[config.mk]
export PLATFORM = ihp-sg13g2
export DESIGN_NAME = rps_match_scorer_flat
export DESIGN_NICKNAME = d
export VERILOG_FILES = /design/src/rtl/rps_match_scorer_pkg.sv /design/src/rtl/rps_match_scorer_if.sv /design/src/rtl/rps_match_scorer_seg7_decoder.sv /design/src/rtl/rps_match_scorer.sv /design/src/flat_wrapper.sv
export SDC_FILE = /design/constraint.sdc
export NUM_CORES = 1
export LEC_CHECK = 0
export BUFFER_PORTS_ARGS = -buffer_cell sg13g2_buf_1
export CAP_MARGIN = 20
export CORE_MARGIN = 20
export CORE_UTILIZATION = 35
export DETAILED_ROUTE_END_ITERATION = 6
export PLACE_DENSITY = 0.64
export SLEW_MARGIN = 40
export SYNTH_ARGS = -nofsm -noshare
export SYNTH_HDL_FRONTEND = slang
export SYNTH_SLANG_ARGS = --single-unit
[constraint.sdc]
create_clock -name clk -period 2 [get_ports clk]
set_clock_uncertainty 0.05 [all_clocks]
set_input_delay 0.4 -clock clk [delete_from_list [all_inputs] [get_ports clk]]
set_output_delay 0.4 -clock clk [all_outputs]
set_load 0.05 [all_outputs]
[src/rtl/rps_match_scorer_pkg.sv]
`default_nettype none
// ============================================================================
//  Module      : rps_pkg
//  Description : Shared result codes, match state encoding and display glyph
//                indices for the rock-paper-scissors match scorer.
//  Revision    : 1.0 - initial release
// ============================================================================
package rps_pkg;

  // Round outcome as delivered by the round core
  typedef enum logic [1:0] {
    RES_TIE = 2'b00,
    RES_P1  = 2'b01,
    RES_P2  = 2'b10,
    RES_INV = 2'b11
  } result_e;

  // Match progress
  typedef enum logic [1:0] {
    IDLE = 2'b00,
    PLAY = 2'b01,
    OVER = 2'b10
  } state_e;

  // Glyph index fed to the 7-segment decoder
  typedef logic [2:0] glyph_t;

  localparam glyph_t GLY_0     = 3'd0;
  localparam glyph_t GLY_1     = 3'd1;
  localparam glyph_t GLY_2     = 3'd2;
  localparam glyph_t GLY_DASH  = 3'd3;
  localparam glyph_t GLY_BLANK = 3'd4;

  // A round outcome displays as the digit of the player it favours ('0' for a tie)
  function automatic glyph_t result_glyph(input result_e r);
    glyph_t g;
    case (r)
      RES_P1:  g = GLY_1;
      RES_P2:  g = GLY_2;
      RES_TIE: g = GLY_0;
      default: g = GLY_DASH;
    endcase
    return g;
  endfunction

endpackage
`default_nettype wire

[src/rtl/rps_match_scorer_if.sv]
`default_nettype none
// ============================================================================
//  Module      : rps_match_scorer_if
//  Description : Round-result input and score/display output bundle of the
//                match scorer. master = round source/observer, slave = scorer.
//  Revision    : 1.0 - initial release
// ============================================================================
interface rps_match_scorer_if #(
  parameter int SCORE_W = 4,
  parameter int ROUND_W = 4
);

  logic               round_valid;
  logic [1:0]         round_result;
  logic               new_match;
  logic [SCORE_W-1:0] p1_score;
  logic [SCORE_W-1:0] p2_score;
  logic [ROUND_W-1:0] rounds_played;
  logic [3:0]         invalid_cnt;
  logic               match_over;
  logic [1:0]         match_winner;
  logic [6:0]         seg;

  modport master (
    output round_valid, round_result, new_match,
    input  p1_score, p2_score, rounds_played, invalid_cnt,
           match_over, match_winner, seg
  );

  modport slave (
    input  round_valid, round_result, new_match,
    output p1_score, p2_score, rounds_played, invalid_cnt,
           match_over, match_winner, seg
  );

endinterface
`default_nettype wire

[src/rtl/rps_match_scorer_seg7_decoder.sv]
`default_nettype none
// ============================================================================
//  Module      : seg7_decoder
//  Description : Glyph index to active-high {g,f,e,d,c,b,a} segment pattern.
//                Purely combinational; the caller registers the result.
//  Revision    : 1.0 - initial release
// ============================================================================
module seg7_decoder
  import rps_pkg::*;
(
  input  glyph_t     glyph,
  output logic [6:0] seg
);

  // Lookup of the five glyphs; unused indices show blank
  always_comb begin
    seg = 7'b0000000;
    case (glyph)
      GLY_0:    seg = 7'b0111111;
      GLY_1:    seg = 7'b0000110;
      GLY_2:    seg = 7'b1011011;
      GLY_DASH: seg = 7'b1000000;
      default:  seg = 7'b0000000;
    endcase
  end

endmodule
`default_nettype wire

[src/rtl/rps_match_scorer.sv]
`default_nettype none
// ============================================================================
//  Module      : rps_match_scorer
//  Description : Accumulates per-player round wins, runs a first-to-WIN_SCORE
//                match FSM and drives the registered 7-segment result display.
//  Revision    : 1.0 - initial release
// ============================================================================
module rps_match_scorer
  import rps_pkg::*;
#(
  parameter int WIN_SCORE = 3,
  parameter int SCORE_W   = 4,
  parameter int ROUND_W   = 4,
  parameter int BLINK_DIV = 22
) (
  input  wire logic         clk,
  input  wire logic         rst,
  rps_match_scorer_if.slave bus
);

  localparam logic [SCORE_W-1:0] WIN_Q = SCORE_W'(WIN_SCORE);

  state_e               state_q,   state_d;
  logic [SCORE_W-1:0]   p1_q,      p1_d;
  logic [SCORE_W-1:0]   p2_q,      p2_d;
  logic [ROUND_W-1:0]   rounds_q,  rounds_d;
  logic [3:0]           inv_q,     inv_d;
  logic                 over_q,    over_d;
  logic [1:0]           winner_q,  winner_d;
  result_e              last_q,    last_d;
  logic [BLINK_DIV:0]   blink_q,   blink_d;
  logic [6:0]           seg_q,     seg_d;

  logic [SCORE_W-1:0]   p1_inc;
  logic [SCORE_W-1:0]   p2_inc;
  glyph_t               glyph_sel;

  assign p1_inc = p1_q + 1'b1;
  assign p2_inc = p2_q + 1'b1;

  // Next-state and counter update; new_match overrides any round in the same cycle
  always_comb begin
    state_d  = state_q;
    p1_d     = p1_q;
    p2_d     = p2_q;
    rounds_d = rounds_q;
    inv_d    = inv_q;
    over_d   = over_q;
    winner_d = winner_q;
    last_d   = last_q;
    blink_d  = blink_q;

    if (bus.new_match) begin
      state_d  = IDLE;
      p1_d     = '0;
      p2_d     = '0;
      rounds_d = '0;
      inv_d    = '0;
      over_d   = 1'b0;
      winner_d = 2'b00;
      blink_d  = '0;
    end else if (state_q == OVER) begin
      // Rounds are ignored once decided; only the blink timer runs
      blink_d = blink_q + 1'b1;
    end else if (bus.round_valid) begin
      if (result_e'(bus.round_result) == RES_INV) begin
        if (inv_q != 4'hF) inv_d = inv_q + 1'b1;
      end else begin
        if (rounds_q != {ROUND_W{1'b1}}) rounds_d = rounds_q + 1'b1;
        last_d  = result_e'(bus.round_result);
        state_d = PLAY;
        if (result_e'(bus.round_result) == RES_P1) begin
          p1_d = p1_inc;
          if (p1_inc == WIN_Q) begin
            state_d  = OVER;
            over_d   = 1'b1;
            winner_d = 2'b01;
            blink_d  = '0;
          end
        end else if (result_e'(bus.round_result) == RES_P2) begin
          p2_d = p2_inc;
          if (p2_inc == WIN_Q) begin
            state_d  = OVER;
            over_d   = 1'b1;
            winner_d = 2'b10;
            blink_d  = '0;
          end
        end
      end
    end
  end

  // Display glyph follows the post-update state so seg lines up with the counters
  always_comb begin
    glyph_sel = GLY_DASH;
    case (state_d)
      IDLE:    glyph_sel = GLY_DASH;
      PLAY:    glyph_sel = result_glyph(last_d);
      OVER:    glyph_sel = blink_d[BLINK_DIV] ? GLY_BLANK
                         : ((winner_d == 2'b10) ? GLY_2 : GLY_1);
      default: glyph_sel = GLY_DASH;
    endcase
  end

  seg7_decoder u_seg7_decoder (
    .glyph (glyph_sel),
    .seg   (seg_d)
  );

  // State and output registers
  always_ff @(posedge clk or posedge rst) begin
    if (rst) begin
      state_q  <= IDLE;
      p1_q     <= '0;
      p2_q     <= '0;
      rounds_q <= '0;
      inv_q    <= '0;
      over_q   <= 1'b0;
      winner_q <= 2'b00;
      last_q   <= RES_TIE;
      blink_q  <= '0;
      seg_q    <= 7'b1000000;
    end else begin
      state_q  <= state_d;
      p1_q     <= p1_d;
      p2_q     <= p2_d;
      rounds_q <= rounds_d;
      inv_q    <= inv_d;
      over_q   <= over_d;
      winner_q <= winner_d;
      last_q   <= last_d;
      blink_q  <= blink_d;
      seg_q    <= seg_d;
    end
  end

  assign bus.p1_score      = p1_q;
  assign bus.p2_score      = p2_q;
  assign bus.rounds_played = rounds_q;
  assign bus.invalid_cnt   = inv_q;
  assign bus.match_over    = over_q;
  assign bus.match_winner  = winner_q;
  assign bus.seg           = seg_q;

endmodule
`default_nettype wire

[src/flat_wrapper.sv]
// flat-port wrapper written by rule: the top's interface ports become plain ports
module rps_match_scorer_flat import rps_pkg::*;
#(
  parameter int WIN_SCORE = 3,
  parameter int SCORE_W   = 4,
  parameter int ROUND_W   = 4,
  parameter int BLINK_DIV = 22
)
  (clk, rst, bus_round_valid, bus_round_result, bus_new_match, bus_p1_score, bus_p2_score, bus_rounds_played, bus_invalid_cnt, bus_match_over, bus_match_winner, bus_seg);
  rps_match_scorer_if #(.SCORE_W(SCORE_W), .ROUND_W(ROUND_W)) bus_i ();
  input  wire logic clk;
  input  wire logic rst;
  input wire logic [$bits(bus_i.round_valid)-1:0] bus_round_valid;
  input wire logic [$bits(bus_i.round_result)-1:0] bus_round_result;
  input wire logic [$bits(bus_i.new_match)-1:0] bus_new_match;
  output wire logic [$bits(bus_i.p1_score)-1:0] bus_p1_score;
  output wire logic [$bits(bus_i.p2_score)-1:0] bus_p2_score;
  output wire logic [$bits(bus_i.rounds_played)-1:0] bus_rounds_played;
  output wire logic [$bits(bus_i.invalid_cnt)-1:0] bus_invalid_cnt;
  output wire logic [$bits(bus_i.match_over)-1:0] bus_match_over;
  output wire logic [$bits(bus_i.match_winner)-1:0] bus_match_winner;
  output wire logic [$bits(bus_i.seg)-1:0] bus_seg;
  assign bus_i.round_valid = bus_round_valid;
  assign bus_i.round_result = bus_round_result;
  assign bus_i.new_match = bus_new_match;
  assign bus_p1_score = bus_i.p1_score;
  assign bus_p2_score = bus_i.p2_score;
  assign bus_rounds_played = bus_i.rounds_played;
  assign bus_invalid_cnt = bus_i.invalid_cnt;
  assign bus_match_over = bus_i.match_over;
  assign bus_match_winner = bus_i.match_winner;
  assign bus_seg = bus_i.seg;
  rps_match_scorer #(.WIN_SCORE(WIN_SCORE), .SCORE_W(SCORE_W), .ROUND_W(ROUND_W), .BLINK_DIV(BLINK_DIV)) u_core (.clk(clk), .rst(rst), .bus(bus_i));
endmodule
==> reports/summary.txt <==
Status -> complete, no violations
Final period util -> 0.825
Clk slew on worst S/H paths -> 0.05 ns
DR iter-0 viols -> 110
Grt total ovfl -> 0
Fraction of the mapped netlist area in simple logic gates -> 0.266
First drt pass iteration count -> 4
CP Data Required Time -> 2.05 ns
Final Hold Viols -> 0
Commonest cells in the netlist -> dfrbpq_1, nor2_1, o21ai_1
Hold-fix buffers, CTS -> 0
Hold depth -> 2
Worst path bufs/invs -> 2
Post-synth top area share -> 0.535
Synth warn -> 1
Port buffer count -> 31
R2r startpoint -> u_core.bus.p2_score[0]
PwrDens -> 374 nW/um^2
Post-Syn Area -> 4670 sq um
Routed vias -> 2,093
Clock power share -> 0.203
Period minus WS final -> 1.65 ns
Worst hold path class -> register to register
Vias per inst -> 6.25
MaxCap Viol Count -> 0
Sequential-to-total area share from yosys stat -> 0.535
Clock Tree Root -> buf_4
Largest family of logic cells by synthesized area -> simple AND/OR/NAND/NOR gates
Largest delay share family, worst path -> simple AND/OR/NAND/NOR gates
WL per Instance -> 23.7 microns
Die area -> 24,200 sq um
Syn Inst Count -> 282
Crit path arrival time -> 1.70 ns
Worst Setup SP -> bus_round_valid
Largest net degree at the start of global routing -> 9
# H-tree levels -> 3
Max-fanout violation count -> 0
Top-count cell post-synth -> dfrbpq_1
Switch Pwr -> 0.307 mW
Clock Latency Late Sink -> 0.23 ns
Worst-Margin Slew -> 0.600 ns
Nets -> 338
Placer congestion estimate -> 0.528
Beginning of the worst hold path -> u_core.last_q[0]
Initial antenna violation count -> 0
Syn nets -> 288
Reg2reg setup slack -> 0.38 ns
XOR/XNOR Fraction of Synth Area -> 0.0467
Final Slew Violations -> 0
GRT Util Overall -> 0.0469
Ant. Diodes -> 0
Layout fillers -> 778
Clk buf depth -> 2
Routed WL -> 7.93 mm
CTS tree -> built
Worst reg2reg path endpoint -> u_core.blink_q[21]
First-pass GRT wire length -> 13.1 mm
Final setup TNS -> 0 ns
Syn avg cell area -> 16.5 sq um
Max rail drop VDD -> 3550 uV
Cell variety after synth -> 26
Antenna viol nets, final -> 0
Worst-path cell chain -> buf_1 -> nand3b_1 -> nor3_1 -> nor4_1 -> buf_2 -> a21oi_1 -> nand2b_1 -> o21ai_1
Placed wire-length estimate -> 6.08 mm
Final number of setup-violating endpoints -> 0
Hold slack -> 0.258 ns
Setup Buffers After CTS -> 0
Compound-gate portion of the synthesized area -> 0.123
Switch share -> 0.161
Crit Path Max Fanout -> 8
FF+latch count, synth -> 51
Slowest CP cell -> nor4_1
Seq pwr share -> 0.739
Comb pwr share -> 0.058
Largest stage delay, worst path -> 0.51 ns
Hold Path Sink -> u_core.last_q[0]
I/O pin count -> 32
Top cell type by total area after synthesis -> dfrbpq_1
Crit end category -> register
Initial core utilization -> 0.370
Rows -> 29
Proportion of synthesized area in mux cells -> 0
Leak Pwr -> 489 nW
Setup crit start kind -> primary input
Peak Freq -> 606 MHz
Die width -> 155 microns
Inserted Clock Buffers -> 9
Share of cells above drive strength 1 -> 0.0418
Post-CTS Resized -> 0
Top FF cell, synth -> dfrbpq_1
R2R depth -> 7
Int Pwr -> 1.60 mW
Area grow syn2layout -> 9.56%
Synth area leaders -> dfrbpq_1, o21ai_1, nor2_1
Setup CP Type -> primary input to register
Relative slew slack -> 0.761
Core box area -> 12,600 sq um
Residual DRC -> 0
RSZ-0062 raised after global routing -> false
Vias in the first global route -> 2,111
Vert. Die Dim -> 155 microns
Clk sinks -> 51
N_taps -> 0
==> worst max-delay path by stage <==
stage	to	slack, ns	cells past startpoint
6_report	u_core.blink_q[21]	0.35	8
5_1_grt	u_core.blink_q[14]	0.22	6
4_1_cts	u_core.blink_q[21]	0.39	5
3_5_place_dp	u_core.blink_q[21]	0.15	8
3_3_place_gp	u_core.blink_q[21]	0.20	8
2_1_floorplan	u_core.blink_q[0]	0.45	1
==> through the flow <==
stage	worst slack (ns)	area, sq um	cells	power (mW)	utilization
3_3_place_gp	0.203	4960	321	1.54	0.392
4_1_cts	0.389	5110	335	1.93	0.405
5_1_grt	0.225	5110	335	1.98	0.405
2_1_floorplan	0.450	4670	282	1.51	-
6_report	0.350	5110	335	1.91	0.405
3_5_place_dp	0.151	4960	321	1.54	0.392
==> flip-flops by register name, summed over array words and instances (netlist names) <==
name                      cells
u_core.blink_q               23
u_core.bus.invalid_cnt        4
u_core.bus.match_over         1
u_core.bus.match_winner       2
u_core.bus.p1_score           4
u_core.bus.p2_score           4
u_core.bus.rounds_played      4
u_core.bus.seg                5
u_core.last_q                 2
u_core.state_q                2
==> tightest hold or removal path: cells and delay by family (launching register included) <==
| kind | cells | cell delay (ns) |
|---|---|---|
| flops | 1 | 0.19 |
| compound gates | 2 | 0.08 |
==> cell usage in the layout, fill, tap and decap left out <==
cell	synthesis	routed
dfrbpq_1	51	51
buf_1	11	47
nor2_1	36	36
o21ai_1	34	34
a21oi_1	20	20
nand2_1	19	19
nand3_1	18	18
inv_1	10	15
nand2b_1	13	13
xor2_1	9	9
buf_4	0	9
nor3_1	8	8
nand4_1	8	8
xnor2_1	6	6
and4_1	6	6
nand3b_1	4	4
and2_1	4	4
and3_1	4	4
nor2b_1	3	3
nor4_1	3	3
a21o_1	3	3
a22oi_1	3	3
buf_2	0	3
or2_1	2	2
or4_1	2	2
nor4_2	2	2
or3_1	2	2
a221oi_1	1	1
==> power groups by stage <==
stage | clock (mW) | combinational, mW | sequential [mW]
4_1_cts | 0.408 | 0.113 | 1.41
5_1_grt | 0.445 | 0.122 | 1.41
2_1_floorplan | 0 | 0.0582 | 1.45
6_report | 0.388 | 0.111 | 1.41
3_5_place_dp | 0 | 0.113 | 1.43
3_3_place_gp | 0 | 0.112 | 1.43
==> area by class of cell <==
type                    instances  area [sq um]  area share
flip-flops and latches         51          2500       0.489
clock inverters                 5          27.2     0.00532
inverters                      10          54.4      0.0106
multi-input cells             210          2030       0.398
clock buffers                   9           131      0.0256
repair buffers                 50           368      0.0720
==> cell families after synthesis <==
kind of cell	after synthesis
simple gates	134
xor+xnor	15
flops	51
buf+inv	21
compound gates	61
==> per-layer routing <==
metal	vias up	global-route usage	wire [microns]
Metal1	1125	-	-
Metal2	952	0.115	4350
Metal3	16	0.0766	3550
Metal4	0	0	35
Metal5	-	0	0
Note: power is estimated with default switching activity, not from simulation.
